--- config.mk ---
export PLATFORM = ihp-sg13g2
export DESIGN_NAME = vqueue_fetch_ctrl
export DESIGN_NICKNAME = d
export VERILOG_FILES = /design/src/rtl/vqueue_fetch_ctrl.sv
export SDC_FILE = /design/constraint.sdc
export NUM_CORES = 1
export LEC_CHECK = 0
export ABC_AREA = 1
export BUFFER_PORTS_ARGS = -buffer_cell sg13g2_buf_4
export CORE_MARGIN = 22
export CORE_UTILIZATION = 40
export DETAILED_ROUTE_END_ITERATION = 12
export PLACE_DENSITY_LB_ADDON = 0.15
export RECOVER_POWER = 100
export SYNTH_ARGS = -nofsm -noshare
export SYNTH_HDL_FRONTEND = slang
export SYNTH_SLANG_ARGS = --single-unit
--- constraint.sdc ---
create_clock -name clk -period 4.1 [get_ports clk]
set_input_delay 0.82 -clock clk [delete_from_list [all_inputs] [get_ports clk]]
set_output_delay 0.82 -clock clk [all_outputs]
set_load 0.01 [all_outputs]
--- src/rtl/vqueue_fetch_ctrl.sv ---
// vqueue_fetch_ctrl
// Write-side scheduler for the video pixel queue. Fetches one frame of
// framebuffer words from memory in fixed-length bursts and pushes every
// returned beat into the queue write port. A burst is only issued while the
// (synchronized) queue AlmostEmpty flag is high, and a frame_start pulse
// restarts the fetch from the framebuffer base.
//
// Ports:
//   clk, rst          memory/queue write clock, async active-low reset
//   fb_base           framebuffer word base, sampled on frame_start
//   frame_start       one-cycle pulse at vertical blank start
//   q_almost_empty    queue AlmostEmpty, asynchronous to clk
//   q_wr_en, q_data   queue write port (registered, 1 cycle after a beat)
//   mem_req, mem_addr burst read request and burst start word address
//   mem_ack           request accepted pulse
//   mem_rvalid/rdata  read beat stream
//   busy              burst in flight (REQ or DATA)
//   frame_done        last burst of the frame has completed

module vqueue_fetch_ctrl #(
  parameter int unsigned addr_width  = 24,
  parameter int unsigned burst_len   = 8,
  parameter int unsigned frame_words = 24576,
  parameter int unsigned holdoff     = 4
) (
  input  logic                  clk,
  input  logic                  rst,
  input  logic [addr_width-1:0] fb_base,
  input  logic                  frame_start,
  input  logic                  q_almost_empty,
  output logic                  q_wr_en,
  output logic [31:0]           q_data,
  output logic                  mem_req,
  output logic [addr_width-1:0] mem_addr,
  input  logic                  mem_ack,
  input  logic                  mem_rvalid,
  input  logic [31:0]           mem_rdata,
  output logic                  busy,
  output logic                  frame_done
);

  localparam int unsigned DATA_W = 32;
  localparam int unsigned WL_W   = $clog2(frame_words + 1);
  localparam int unsigned BC_W   = $clog2(burst_len);
  localparam int unsigned HO_W   = (holdoff > 0) ? $clog2(holdoff + 1) : 1;

  localparam logic [1:0] S_IDLE = 2'd0;
  localparam logic [1:0] S_REQ  = 2'd1;
  localparam logic [1:0] S_DATA = 2'd2;

  logic [1:0]            r_state;
  logic                  r_ae_m;
  logic                  r_ae_s;
  logic [WL_W-1:0]       r_words_left;
  logic [HO_W-1:0]       r_hold;
  logic [BC_W-1:0]       r_beat_cnt;
  logic                  r_flush;
  logic [addr_width-1:0] r_fb_lat;
  logic [addr_width-1:0] r_mem_addr;
  logic                  r_mem_req;
  logic                  r_busy;
  logic                  r_frame_done;
  logic                  r_q_wr_en;
  logic [DATA_W-1:0]     r_q_data;

  logic [1:0]            w_state_nxt;
  logic [WL_W-1:0]       w_words_left_nxt;
  logic [HO_W-1:0]       w_hold_nxt;
  logic [BC_W-1:0]       w_beat_cnt_nxt;
  logic                  w_flush_nxt;
  logic [addr_width-1:0] w_fb_lat_nxt;
  logic [addr_width-1:0] w_mem_addr_nxt;
  logic                  w_mem_req_nxt;
  logic                  w_busy_nxt;
  logic                  w_frame_done_nxt;
  logic                  w_q_wr_en_nxt;
  logic [DATA_W-1:0]     w_q_data_nxt;
  logic                  w_beat_last;
  logic [WL_W-1:0]       w_words_after;

  // Two-flop synchronizer for the queue AlmostEmpty flag; resets to 1 so a
  // freshly reset controller sees an empty queue.
  always_ff @(posedge clk or negedge rst) begin
    if (!rst) begin
      r_ae_m <= 1'b1;
      r_ae_s <= 1'b1;
    end else begin
      r_ae_m <= q_almost_empty;
      r_ae_s <= r_ae_m;
    end
  end

  // State and datapath registers.
  always_ff @(posedge clk or negedge rst) begin
    if (!rst) begin
      r_state      <= S_IDLE;
      r_words_left <= '0;
      r_hold       <= '0;
      r_beat_cnt   <= '0;
      r_flush      <= 1'b0;
      r_fb_lat     <= '0;
      r_mem_addr   <= '0;
      r_mem_req    <= 1'b0;
      r_busy       <= 1'b0;
      r_frame_done <= 1'b1;
      r_q_wr_en    <= 1'b0;
      r_q_data     <= '0;
    end else begin
      r_state      <= w_state_nxt;
      r_words_left <= w_words_left_nxt;
      r_hold       <= w_hold_nxt;
      r_beat_cnt   <= w_beat_cnt_nxt;
      r_flush      <= w_flush_nxt;
      r_fb_lat     <= w_fb_lat_nxt;
      r_mem_addr   <= w_mem_addr_nxt;
      r_mem_req    <= w_mem_req_nxt;
      r_busy       <= w_busy_nxt;
      r_frame_done <= w_frame_done_nxt;
      r_q_wr_en    <= w_q_wr_en_nxt;
      r_q_data     <= w_q_data_nxt;
    end
  end

  // Next-state and next-output logic.
  always_comb begin
    w_state_nxt      = r_state;
    w_words_left_nxt = r_words_left;
    w_hold_nxt       = r_hold;
    w_beat_cnt_nxt   = r_beat_cnt;
    w_flush_nxt      = r_flush;
    w_fb_lat_nxt     = r_fb_lat;
    w_mem_addr_nxt   = r_mem_addr;
    w_mem_req_nxt    = r_mem_req;
    w_frame_done_nxt = r_frame_done;
    w_q_wr_en_nxt    = 1'b0;
    w_q_data_nxt     = r_q_data;
    w_beat_last      = (r_beat_cnt == BC_W'(burst_len - 1));
    w_words_after    = r_words_left - WL_W'(burst_len);

    case (r_state)
      S_IDLE: begin
        if (frame_start) begin
          w_mem_addr_nxt   = fb_base;
          w_words_left_nxt = WL_W'(frame_words);
          w_frame_done_nxt = 1'b0;
          w_hold_nxt       = '0;
        end else if (r_hold != '0) begin
          w_hold_nxt = r_hold - HO_W'(1);
        end else if ((r_words_left != '0) && r_ae_s && !r_flush) begin
          w_state_nxt   = S_REQ;
          w_mem_req_nxt = 1'b1;
        end
      end

      S_REQ: begin
        // A new frame cannot abort a pending request; mark the burst as
        // flushed and restart once its data has drained.
        if (frame_start) begin
          w_flush_nxt  = 1'b1;
          w_fb_lat_nxt = fb_base;
        end
        if (mem_ack) begin
          w_state_nxt    = S_DATA;
          w_mem_req_nxt  = 1'b0;
          w_beat_cnt_nxt = '0;
        end
      end

      S_DATA: begin
        if (frame_start) begin
          w_flush_nxt  = 1'b1;
          w_fb_lat_nxt = fb_base;
        end
        if (mem_rvalid) begin
          // The flush register (not the live pulse) gates writes, so a beat
          // coincident with frame_start is still delivered.
          w_q_wr_en_nxt  = !r_flush;
          if (!r_flush) begin
            w_q_data_nxt = mem_rdata;
          end
          w_beat_cnt_nxt = r_beat_cnt + BC_W'(1);
          if (w_beat_last) begin
            w_state_nxt = S_IDLE;
            if (r_flush || frame_start) begin
              w_mem_addr_nxt   = frame_start ? fb_base : r_fb_lat;
              w_words_left_nxt = WL_W'(frame_words);
              w_frame_done_nxt = 1'b0;
              w_hold_nxt       = '0;
              w_flush_nxt      = 1'b0;
            end else begin
              w_mem_addr_nxt   = r_mem_addr + addr_width'(burst_len);
              w_words_left_nxt = w_words_after;
              w_hold_nxt       = HO_W'(holdoff);
              w_frame_done_nxt = (w_words_after == '0);
            end
          end
        end
      end

      default: begin
        w_state_nxt   = S_IDLE;
        w_mem_req_nxt = 1'b0;
      end
    endcase

    w_busy_nxt = (w_state_nxt != S_IDLE);
  end

  assign q_wr_en    = r_q_wr_en;
  assign q_data     = r_q_data;
  assign mem_req    = r_mem_req;
  assign mem_addr   = r_mem_addr;
  assign busy       = r_busy;
  assign frame_done = r_frame_done;

endmodule

==> results.json, run 1 <==
{
  "synth_cells": 560,
  "p_sw_w": 0.00102,
  "worst-r2r-cell-count": 12,
  "gp_congestion": 0.558,
  "grt_first_pass_wirelength_microns": 29600,
  "finalSetupViolCount": 0,
  "ff2ff_setup_slack_ns": 1.72,
  "clock.fmax_mhz": 421,
  "worstPathArrival_ns": 2.55,
  "num_vias": 4245,
  "hold_depth": 0,
  "drive_gt1_share_pct": 11.2,
  "cts_setup_buffers": 0,
  "grt_max_degree": 17,
  "avgSynthCellArea_sq_um": 16.7,
  "fin_crit_ns": 2.38,
  "fillers": 1311,
  "cellInternalPower_w": 0.00305,
  "yosysSeqAreaShare_pct": 56.2,
  "core_sq_um": 23100,
  "final_antenna_net_count": 0,
  "drv_fanout": 1,
  "rsz0062_at_grt": "no",
  "ctsResizeCount": 0,
  "seqPwrFrac_pct": 53.3,
  "cp_max_fo": 5,
  "swShare_pct": 25.1,
  "slowest_delay_ns": 0.34,
  "maxCapViolCount": 0,
  "io_buffers": 121,
  "syn_nets": 622,
  "clk_latency_ns": 0.30,
  "critPathKind": "flip-flop to flip-flop",
  "grtUsageTotal_pct": 6.74,
  "synth_warnings": 1,
  "fin_area_sq_um": 11700,
  "drt-pass1-iter-count": 4,
  "htreeDepth": 4,
  "initial_utilization_pct": 40.4,
  "die_x_microns": 197,
  "synth_area_sq_um": 9330,
  "drc": 0,
  "nets": 783,
  "dieHeight_microns": 197,
  "worst_pin_slew_ns": 0.382,
  "avgViaCountPerCell": 5.86,
  "cts_hold_buf": 0,
  "placed_area_sq_um": 11200,
  "finish.utilization_pct": 50.7,
  "cts_tree": "done",
  "status": "complete, but fails checks",
  "slew_viol_final": 0,
  "p_leak_nw": 786,
  "grt_overflow": 0,
  "drt_wl_total_microns": 19000,
  "cp.required_ns": 4.28,
  "regToRegEndpoint": "mem_addr[23]$_DFFE_PN0P_",
  "r2r_start": "mem_addr[3]$_DFFE_PN0P_",
  "hold_ws_ns": 0.192,
  "dieArea_sq_um": 38700,
  "totalNegativeSetupSlack_ns": 0,
  "synth_cell_type_count": 24,
  "first_iter_violations": 194,
  "synth.ff_latch_count": 107,
  "clockBufferDepth": 2,
  "syn_to_final_growth_pct": 25.5,
  "io_pins": 122,
  "dp_hpwl_microns": 15400,
  "max-vdd-ir-drop_v": 0.00797,
  "diodes": 0,
  "tapCellCount": 0,
  "hp-class": "flip-flop to flip-flop",
  "numCtsBuffers": 17,
  "cts.sinks": 107,
  "clkPwrFrac_pct": 21.6,
  "fin_worst_skew_ns": 0.00285,
  "min_to": "r_ae_s$_DFF_PN1_",
  "wl_per_cell_microns": 26.3,
  "path_cells": "nand2_2 > nor3_2 > nand4_1 > nor3_1 > nand4_1 > nor3_1 > nand4_1 > nor3_2 > nand2_2 > nand2_2 > nand3_1 > nand2_1",
  "hp-start": "r_ae_m$_DFF_PN1_",
  "grt_pass1_vias": 4434,
  "fin_crit_sh_pct": 58.0,
  "worst_path_max_delay_cell": "nor3_1",
  "antenna_found_initial": 0,
  "violations": "fanout limit",
  "clkTransAtPathRegs_ns": 0.03,
  "rows": 40,
  "hold_viol": 0,
  "powerDensity_nw_per_um2": 348,
  "pwr-share-comb_pct": 25.1,
  "endpoint_kind": "flip-flop",
  "startpoint_type": "flip-flop",
  "root_buffer": "buf_8",
  "slew_headroom_pct": 84.8
}
==> worst max-delay path, delay by kind of cell (launching register included) <==
kind / cells / cell delay (ns)
DFF: 1 / 0.21
and+or+nand+nor: 12 / 2.04
==> Yosys cell counts <==
cell type,number,area share [%]
nor2_1,67,5.2
nor4_1,1,0.12
mux2_1,32,6.2
inv_2,1,0.078
nand2_2,3,0.35
nor2_2,1,0.12
dfrbpq_1,107,56
nand4_1,7,0.82
a21o_1,2,0.27
a221oi_1,1,0.16
inv_1,65,3.8
a21oi_1,54,5.3
nand2b_1,4,0.39
xor2_1,5,0.78
buf_1,27,2.1
nand2_1,58,4.5
nor3_2,4,0.70
nor2b_1,3,0.29
o21ai_1,66,6.4
nor3_1,6,0.58
nand3b_1,2,0.27
a22oi_1,24,2.8
nand3_1,9,0.88
xnor2_1,11,1.7
==> placed cells by master (no fill, tap or decap), types with 24 or more instances in the layout <==
cell type / netlist / routed
dfrbpq_1: 107 / 107
buf_1: 27 / 88
nand2_1: 58 / 58
nor2_1: 67 / 68
a21oi_1: 54 / 54
o21ai_1: 66 / 66
inv_1: 65 / 70
mux2_1: 32 / 32
buf_4: 0 / 58
a22oi_1: 24 / 24
==> sequential cells by signal (all words and copies together), names as in the netlist, 2 cells and up <==
name / count
r_state: 2
r_hold: 3
q_data: 32
r_words_left: 12
r_beat_cnt: 3
mem_addr: 24
r_fb_lat: 24
==> area by class of cell <==
type                       instances  area, sq um  area share (%)
sequential                       107         5240            44.8
multi-input combinational        360         3510            30.0
timing repair buffer             169         1810            15.5
clock buffer                      17          749            6.40
inverter                          66          361            3.08
clock inverter                     5         27.2           0.232
==> power groups by stage <==
stage | sequential, W | clock (W) | combinational (W)
3_5_place_dp | 0.00221 | 0 | 0.00116
4_1_cts | 0.00219 | 0.000900 | 0.00117
2_1_floorplan | 0.00221 | 0 | 0.000561
5_1_grt | 0.00220 | 0.000939 | 0.00116
6_report | 0.00217 | 0.000882 | 0.00102
3_3_place_gp | 0.00219 | 0 | 0.00114
==> per-stage QoR <==
| stage | std cells | setup slack, ns | power, W |
|---|---|---|---|
| after floorplan | 560 | 2.35 | 0.00277 |
| after global placement | 702 | 1.76 | 0.00334 |
| after global routing | 724 | 1.46 | 0.00430 |
| final | 724 | 1.72 | 0.00407 |
| after detailed placement | 702 | 1.70 | 0.00336 |
| after CTS | 724 | 1.82 | 0.00426 |
==> layer usage <==
metal,vias to the layer above,global-route usage (%),routed length [microns]
Metal5,-,0,7
Metal4,4,0,262
Metal3,66,11.8,9180
Metal2,1900,15.6,9560
Metal1,2275,-,-
==> cells by family (layout without fill, tap and decap cells) <==
logic type	count (synthesis)	in the layout	synth area share, %
muxes	32	32	6.22
AOI/OAI and AO/OA	147	147	14.9
buffers and inverters	93	257	5.97
xor gates and xnor gates	16	16	2.49
DFF	107	107	56.2
and+or+nand+nor	165	165	14.2
==> worst max path at each step <==
stage / to / slack, ns / start
after floorplan: mem_addr[12]$_DFFE_PN0P_ / 2.35 / frame_start
after global placement: mem_addr[19]$_DFFE_PN0P_ / 1.76 / mem_rvalid
after detailed placement: mem_addr[20]$_DFFE_PN0P_ / 1.70 / mem_rvalid
after CTS: mem_addr[20]$_DFFE_PN0P_ / 1.82 / r_state[1]$_DFF_PN0_
after global routing: mem_addr[23]$_DFFE_PN0P_ / 1.46 / mem_addr[4]$_DFFE_PN0P_
final: mem_addr[23]$_DFFE_PN0P_ / 1.72 / mem_addr[3]$_DFFE_PN0P_
Power figures use the tool's default switching activity.
==> inputs of run 2 (changes only) <==
Clock period 4.1 ns to 2.05 ns, I/O delays scaled along.
==> run 2 against run 1 <==
Effect of this change: the run still ends with fanout limit unresolved; via count is 2.6% higher; clock power is 98% higher; register-to-register slack worse by 1.5 ns; non-clock buffer count is 16 higher; cell count is 2.2% higher; sequential share of layout area is 0.45 points lower; combinational power is 100% higher; worst setup slack worse by 1.5 ns; wire length is 1.4% higher; critical path type unchanged.
==> results.json, run 2 (same netlist as run 1, synthesis figures left out) <==
{
  "grtUsageTotal_pct": 6.90,
  "num_vias": 4355,
  "avgViaCountPerCell": 5.89,
  "clkTransAtPathRegs_ns": 0.03,
  "wl_metal2_microns": 9840,
  "cts.sinks": 107,
  "p_leak_nw": 777,
  "slew_viol_final": 0,
  "status": "complete, but fails checks",
  "tapCellCount": 0,
  "drc": 0,
  "dieHeight_microns": 197,
  "gp_congestion": 0.562,
  "crit_top_cell": "nor3_2",
  "totalNegativeSetupSlack_ns": 0,
  "worst_pin_slew_ns": 0.337,
  "cellInternalPower_w": 0.00611,
  "layout_commonest_cell": "dfrbpq_1",
  "dieArea_sq_um": 38700,
  "clk_latency_ns": 0.30,
  "fin_worst_skew_ns": 0.00614,
  "htreeDepth": 4,
  "final_cell_mix": "dfrbpq_1 (107), buf_1 (105), inv_1 (70), nor2_1 (68), o21ai_1 (66)",
  "critPathKind": "flip-flop to flip-flop",
  "first_iter_violations": 165,
  "clock.fmax_mhz": 540,
  "worst_path_max_delay_cell": "nand4_1",
  "io_buffers": 121,
  "maxCapViolCount": 0,
  "swShare_pct": 25.2,
  "grt_pass1_vias": 4517,
  "fin_crit_ns": 1.85,
  "grt_max_degree": 17,
  "layout_setup_ws_ns": 0.199,
  "grt_first_pass_wirelength_microns": 30100,
  "numCtsBuffers": 17,
  "metal4WireLength_microns": 268,
  "powerDensity_nw_per_um2": 690,
  "cts_hold_buf": 0,
  "syn_to_final_growth_pct": 26.8,
  "diodes": 0,
  "rsz0062_at_grt": "no",
  "dp_hpwl_microns": 15800,
  "nets": 799,
  "final_antenna_net_count": 0,
  "cp.required_ns": 2.23,
  "fin_crit_sh_pct": 90.3,
  "cp_max_fo": 4,
  "placed_cells": 716,
  "clkPwrFrac_pct": 21.5,
  "final_cells": 740,
  "seqPwrFrac_pct": 53.2,
  "hp-class": "flip-flop to flip-flop",
  "initial_utilization_pct": 40.4,
  "antenna_found_initial": 0,
  "path_cells": "nand2_2 > nor3_2 > nand4_1 > nor3_2 > nand4_1 > buf_1 > nor3_2 > nand4_1 > nor3_2 > nand2_2 > nand2_1 > nand3_1 > nand2_1",
  "startpoint_type": "flip-flop",
  "place_ws_ns": 0.162,
  "max-vdd-ir-drop_v": 0.00961,
  "drt-pass1-iter-count": 4,
  "pwr-share-comb_pct": 25.3,
  "hold_ws_ns": 0.195,
  "violations": "fanout limit",
  "core_sq_um": 23100,
  "worstPathArrival_ns": 2.03,
  "root_buffer": "buf_8",
  "wl_per_cell_microns": 26.1,
  "grt_overflow": 0,
  "die_x_microns": 197,
  "cts_tree": "done",
  "hold_viol": 0,
  "clockBufferDepth": 2,
  "io_pins": 122,
  "p_sw_w": 0.00206,
  "slew_headroom_pct": 86.5,
  "largest_reg_flops": 32,
  "finalSetupViolCount": 0,
  "drv_fanout": 1,
  "wl_metal3_microns": 9170,
  "endpoint_kind": "flip-flop",
  "drt_wl_total_microns": 19300,
  "rows": 40,
  "slowest_delay_ns": 0.22,
  "drive_gt1_share_pct": 11.1
}
[run 2: repair_timing]
action	in CTS	in global routing
endpoints found under the setup margin	0	1
gates resized for setup	0	0
setup buffers	0	2
[run 2: area by class of cell]
| type | instances | area, sq um |
|---|---|---|
| sequential | 107 | 5240 |
| clock inverter | 5 | 27.2 |
| timing repair buffer | 185 | 1920 |
| inverter | 66 | 361 |
| clock buffer | 17 | 749 |
| multi-input combinational | 360 | 3520 |
| fill | 1313 | 11300 |
[run 2: critical path: cells and delay by family (launching register included)]
family	cells	cell delay, ns
buf+inv	1	0.12
flops	1	0.20
simple gates	12	1.43
[run 2: metal layers]
layer / up-vias / share of wire [%] / track usage [%]
Metal1: 2313 / - / -
Metal2: 1981 / 51 / 16.3
Metal3: 59 / 48 / 11.7
Metal4: 2 / 1.4 / 0.0691
Metal5: - / 0.021 / 0
[run 2: path summary, 6_finish.rpt]
check | from | to | slack, ns | cells after the start
min in group asynchronous | rst | mem_addr[6]$_DFFE_PN0P_ | 0.61 | 2
min reg2reg | r_ae_m$_DFF_PN1_ | r_ae_s$_DFF_PN1_ | 0.19 | 0
max | mem_addr[3]$_DFFE_PN0P_ | mem_addr[23]$_DFFE_PN0P_ | 0.20 | 13
min | r_ae_m$_DFF_PN1_ | r_ae_s$_DFF_PN1_ | 0.19 | 0
max in group asynchronous | rst | r_fb_lat[1]$_DFFE_PN0P_ | 0.90 | 4
max reg2reg | mem_addr[3]$_DFFE_PN0P_ | mem_addr[23]$_DFFE_PN0P_ | 0.20 | 13
[run 2: power groups by stage]
stage	logic, W	clock network [W]	registers [W]
floorplan	0.00112	0	0.00442
CTS	0.00235	0.00179	0.00439
global route	0.00234	0.00188	0.00442
finish	0.00206	0.00175	0.00435
detailed placement	0.00234	0	0.00442
global placement	0.00230	0	0.00440
[run 2: per-stage QoR]
step	power [W]	util (%)	instance area, sq um
6_report	0.00816	51.2	11800
5_1_grt	0.00863	51.2	11800
4_1_cts	0.00854	52.6	12100
3_5_place_dp	0.00675	49.2	11400
3_3_place_gp	0.00669	49.2	11400
2_1_floorplan	0.00555	-	9330
==> inputs of run 3 (changes only) <==
Settings changed: ABC_AREA 1 to unset.
==> run 3 against run 2 <==
Effect of this change: the flow still finishes with violations (fanout limit); register-to-register slack better by 0.35 ns; sequential power is 1% higher; first-iteration DRC count up 12%; hold slack lost 0.00051 ns; synthesized cell count is 11% lower; clock-buffer cell count unchanged; synthesized area is 1.1% higher; design area down 0.83%; clock skew grew 0.0024 ns; cell count shrank 10%; largest power group unchanged; highest routed layer is now Metal4.
==> results.json, run 3 <==
{
  "fin_crit_ns": 1.50,
  "multi_input_area_sq_um": 3710,
  "worstPathArrival_ns": 1.69,
  "grt_most_used_layer": "Metal2",
  "synth.ff_latch_count": 107,
  "layout_commonest_cell": "dfrbpq_1",
  "critPathKind": "flip-flop to flip-flop",
  "dp_hpwl_microns": 16000,
  "clock.fmax_mhz": 665,
  "dieHeight_microns": 198,
  "max-vdd-ir-drop_v": 0.00416,
  "avgViaCountPerCell": 6.37,
  "swShare_pct": 24.5,
  "rows": 40,
  "yosysSeqAreaShare_pct": 55.6,
  "hold_viol": 0,
  "drt_wl_total_microns": 20000,
  "cts.sinks": 107,
  "tapCellCount": 0,
  "hold_ws_ns": 0.194,
  "grt_overflow": 0,
  "wl_per_cell_microns": 30.1,
  "maxCapViolCount": 0,
  "syn_nets": 563,
  "first_iter_violations": 185,
  "synth_top_cell_by_area": "dfrbpq_1",
  "clkTransAtPathRegs_ns": 0.03,
  "grt_first_pass_wirelength_microns": 30800,
  "slew_headroom_pct": 85.9,
  "io_buffers": 121,
  "pwr-share-comb_pct": 24.4,
  "fillers": 1286,
  "cp_max_fo": 7,
  "rsz0062_at_grt": "no",
  "synth_common_cells": "dfrbpq_1 (107), o21ai_1 (69), mux2_1 (59)",
  "powerDensity_nw_per_um2": 698,
  "die_x_microns": 198,
  "root_buffer": "buf_8",
  "nets": 722,
  "grt_use_metal2_pct": 16.7,
  "core_sq_um": 23200,
  "htreeDepth": 4,
  "grtUsageTotal_pct": 6.96,
  "drt-pass1-iter-count": 4,
  "synth_top_area_share_pct": 55.6,
  "placed_cells": 641,
  "ys_top_cells_by_area": "dfrbpq_1 (56%), mux2_1 (11%), o21ai_1 (6.6%)",
  "synth_area_sq_um": 9430,
  "slew_viol_final": 0,
  "diodes": 0,
  "ctsResizeCount": 0,
  "final_cell_mix": "dfrbpq_1 (107), buf_1 (101), o21ai_1 (69), mux2_1 (59), buf_4 (59)",
  "grt_use_metal4_pct": 0.172,
  "synth_ff_type": "dfrbpq_1",
  "largest_reg_flops": 32,
  "regArea_sq_um": 5240,
  "cts_setup_buffers": 0,
  "p_leak_nw": 796,
  "clk_latency_ns": 0.30,
  "final_cells": 663,
  "fin_worst_skew_ns": 0.00855,
  "clkPwrFrac_pct": 21.7,
  "synthMostInstantiatedCell": "dfrbpq_1",
  "seqPwrFrac_pct": 53.9,
  "worst_pin_slew_ns": 0.354,
  "p_sw_w": 0.00200,
  "io_pins": 122,
  "drv_fanout": 1,
  "startpoint_type": "flip-flop",
  "synth_warnings": 1,
  "antenna_found_initial": 0,
  "fin_crit_sh_pct": 73.4,
  "synth_cells": 501,
  "finalSetupViolCount": 0,
  "grt_max_degree": 17,
  "drc": 0,
  "cp.required_ns": 2.23,
  "initial_utilization_pct": 40.7,
  "clockBufferDepth": 2,
  "syn_to_final_growth_pct": 24.4,
  "gp_congestion": 0.579,
  "status": "complete, but fails checks",
  "final_antenna_net_count": 0,
  "cts_hold_buf": 0,
  "avgSynthCellArea_sq_um": 18.8,
  "numCtsBuffers": 17,
  "dieArea_sq_um": 39000,
  "use_metal3_pct": 11.5,
  "drive_gt1_share_pct": 11.6,
  "violations": "fanout limit",
  "grt_pass1_vias": 4489,
  "synth_cell_type_count": 27,
  "hp-class": "flip-flop to flip-flop",
  "num_vias": 4220,
  "endpoint_kind": "flip-flop",
  "cts_tree": "done",
  "cellInternalPower_w": 0.00618,
  "totalNegativeSetupSlack_ns": 0
}
==> run 3: cell types whose count changed after synthesis, sizes merged, moves of 19 or more <==
cell   delta
a21oi    -27
a22oi    -20
and2     +19
inv      -50
mux2     +27
nand2    -35
nor2     -32
==> run 3: worst max-delay path, stage by stage (launching register included) <==
cell      delay (ns)
dfrbpq_1        0.24
nand4_1         0.27
nor4_1          0.32
buf_1           0.20
nand3_1         0.12
or4_1           0.18
nand4_1         0.05
==> run 3: final timing paths <==
kind	slack (ns)	startpoint	endpoint	cells past startpoint
min in group asynchronous	0.47	rst	r_fb_lat[11]$_DFFE_PN0P_	1
worst max-delay path	0.55	mem_addr[7]$_DFFE_PN0P_	mem_addr[22]$_DFFE_PN0P_	6
worst max register to register	0.55	mem_addr[7]$_DFFE_PN0P_	mem_addr[22]$_DFFE_PN0P_	6
max in group asynchronous	1.03	rst	r_words_left[13]$_DFFE_PN0P_	3
worst min register to register	0.19	r_ae_m$_DFF_PN1_	r_ae_s$_DFF_PN1_	0
worst min-delay path	0.19	r_ae_m$_DFF_PN1_	r_ae_s$_DFF_PN1_	0
==> run 3: cell type report <==
| type | instances | area share (%) |
|---|---|---|
| clock buffer | 17 | 6.39 |
| clock inverter | 5 | 0.232 |
| inverter | 16 | 0.743 |
| multi-input combinational | 336 | 31.7 |
| sequential | 107 | 44.7 |
| timing repair buffer | 182 | 16.3 |
==> run 3: cells by family (layout without fill, tap and decap cells) <==
kind of cell / count (synthesis) / in the layout / share of synthesized area [%]
multiplexers: 59 / 59 / 11.4
buffers and inverters: 58 / 220 / 4.89
AO/OA/AOI/OAI: 121 / 121 / 12.8
AND/OR/NAND/NOR: 156 / 156 / 15.3
flip-flops: 107 / 107 / 55.6
==> run 3: power groups by stage <==
stage | registers [W] | clock network (W) | logic (W)
after CTS | 0.00446 | 0.00181 | 0.00229
final | 0.00441 | 0.00177 | 0.00200
after floorplan | 0.00442 | 0 | 0.00119
after global placement | 0.00446 | 0 | 0.00225
after global routing | 0.00450 | 0.00189 | 0.00222
after detailed placement | 0.00448 | 0 | 0.00227
==> run 3: per-stage QoR <==
stage / worst slack, ns / utilization (%) / total power (W) / instance area (sq um)
CTS: 0.541 / 52.0 / 0.00856 / 12000
detailed placement: 0.432 / 48.6 / 0.00675 / 11300
global placement: 0.460 / 48.6 / 0.00671 / 11300
finish: 0.546 / 50.7 / 0.00818 / 11700
global route: 0.332 / 50.7 / 0.00861 / 11700
floorplan: 0.567 / - / 0.00562 / 9430
==> run 3: metal layers <==
metal   up-vias  wire, microns
Metal1     2188              -
Metal4        0            404
Metal2     1949          10200
Metal5        -              0
Metal3       83           9330
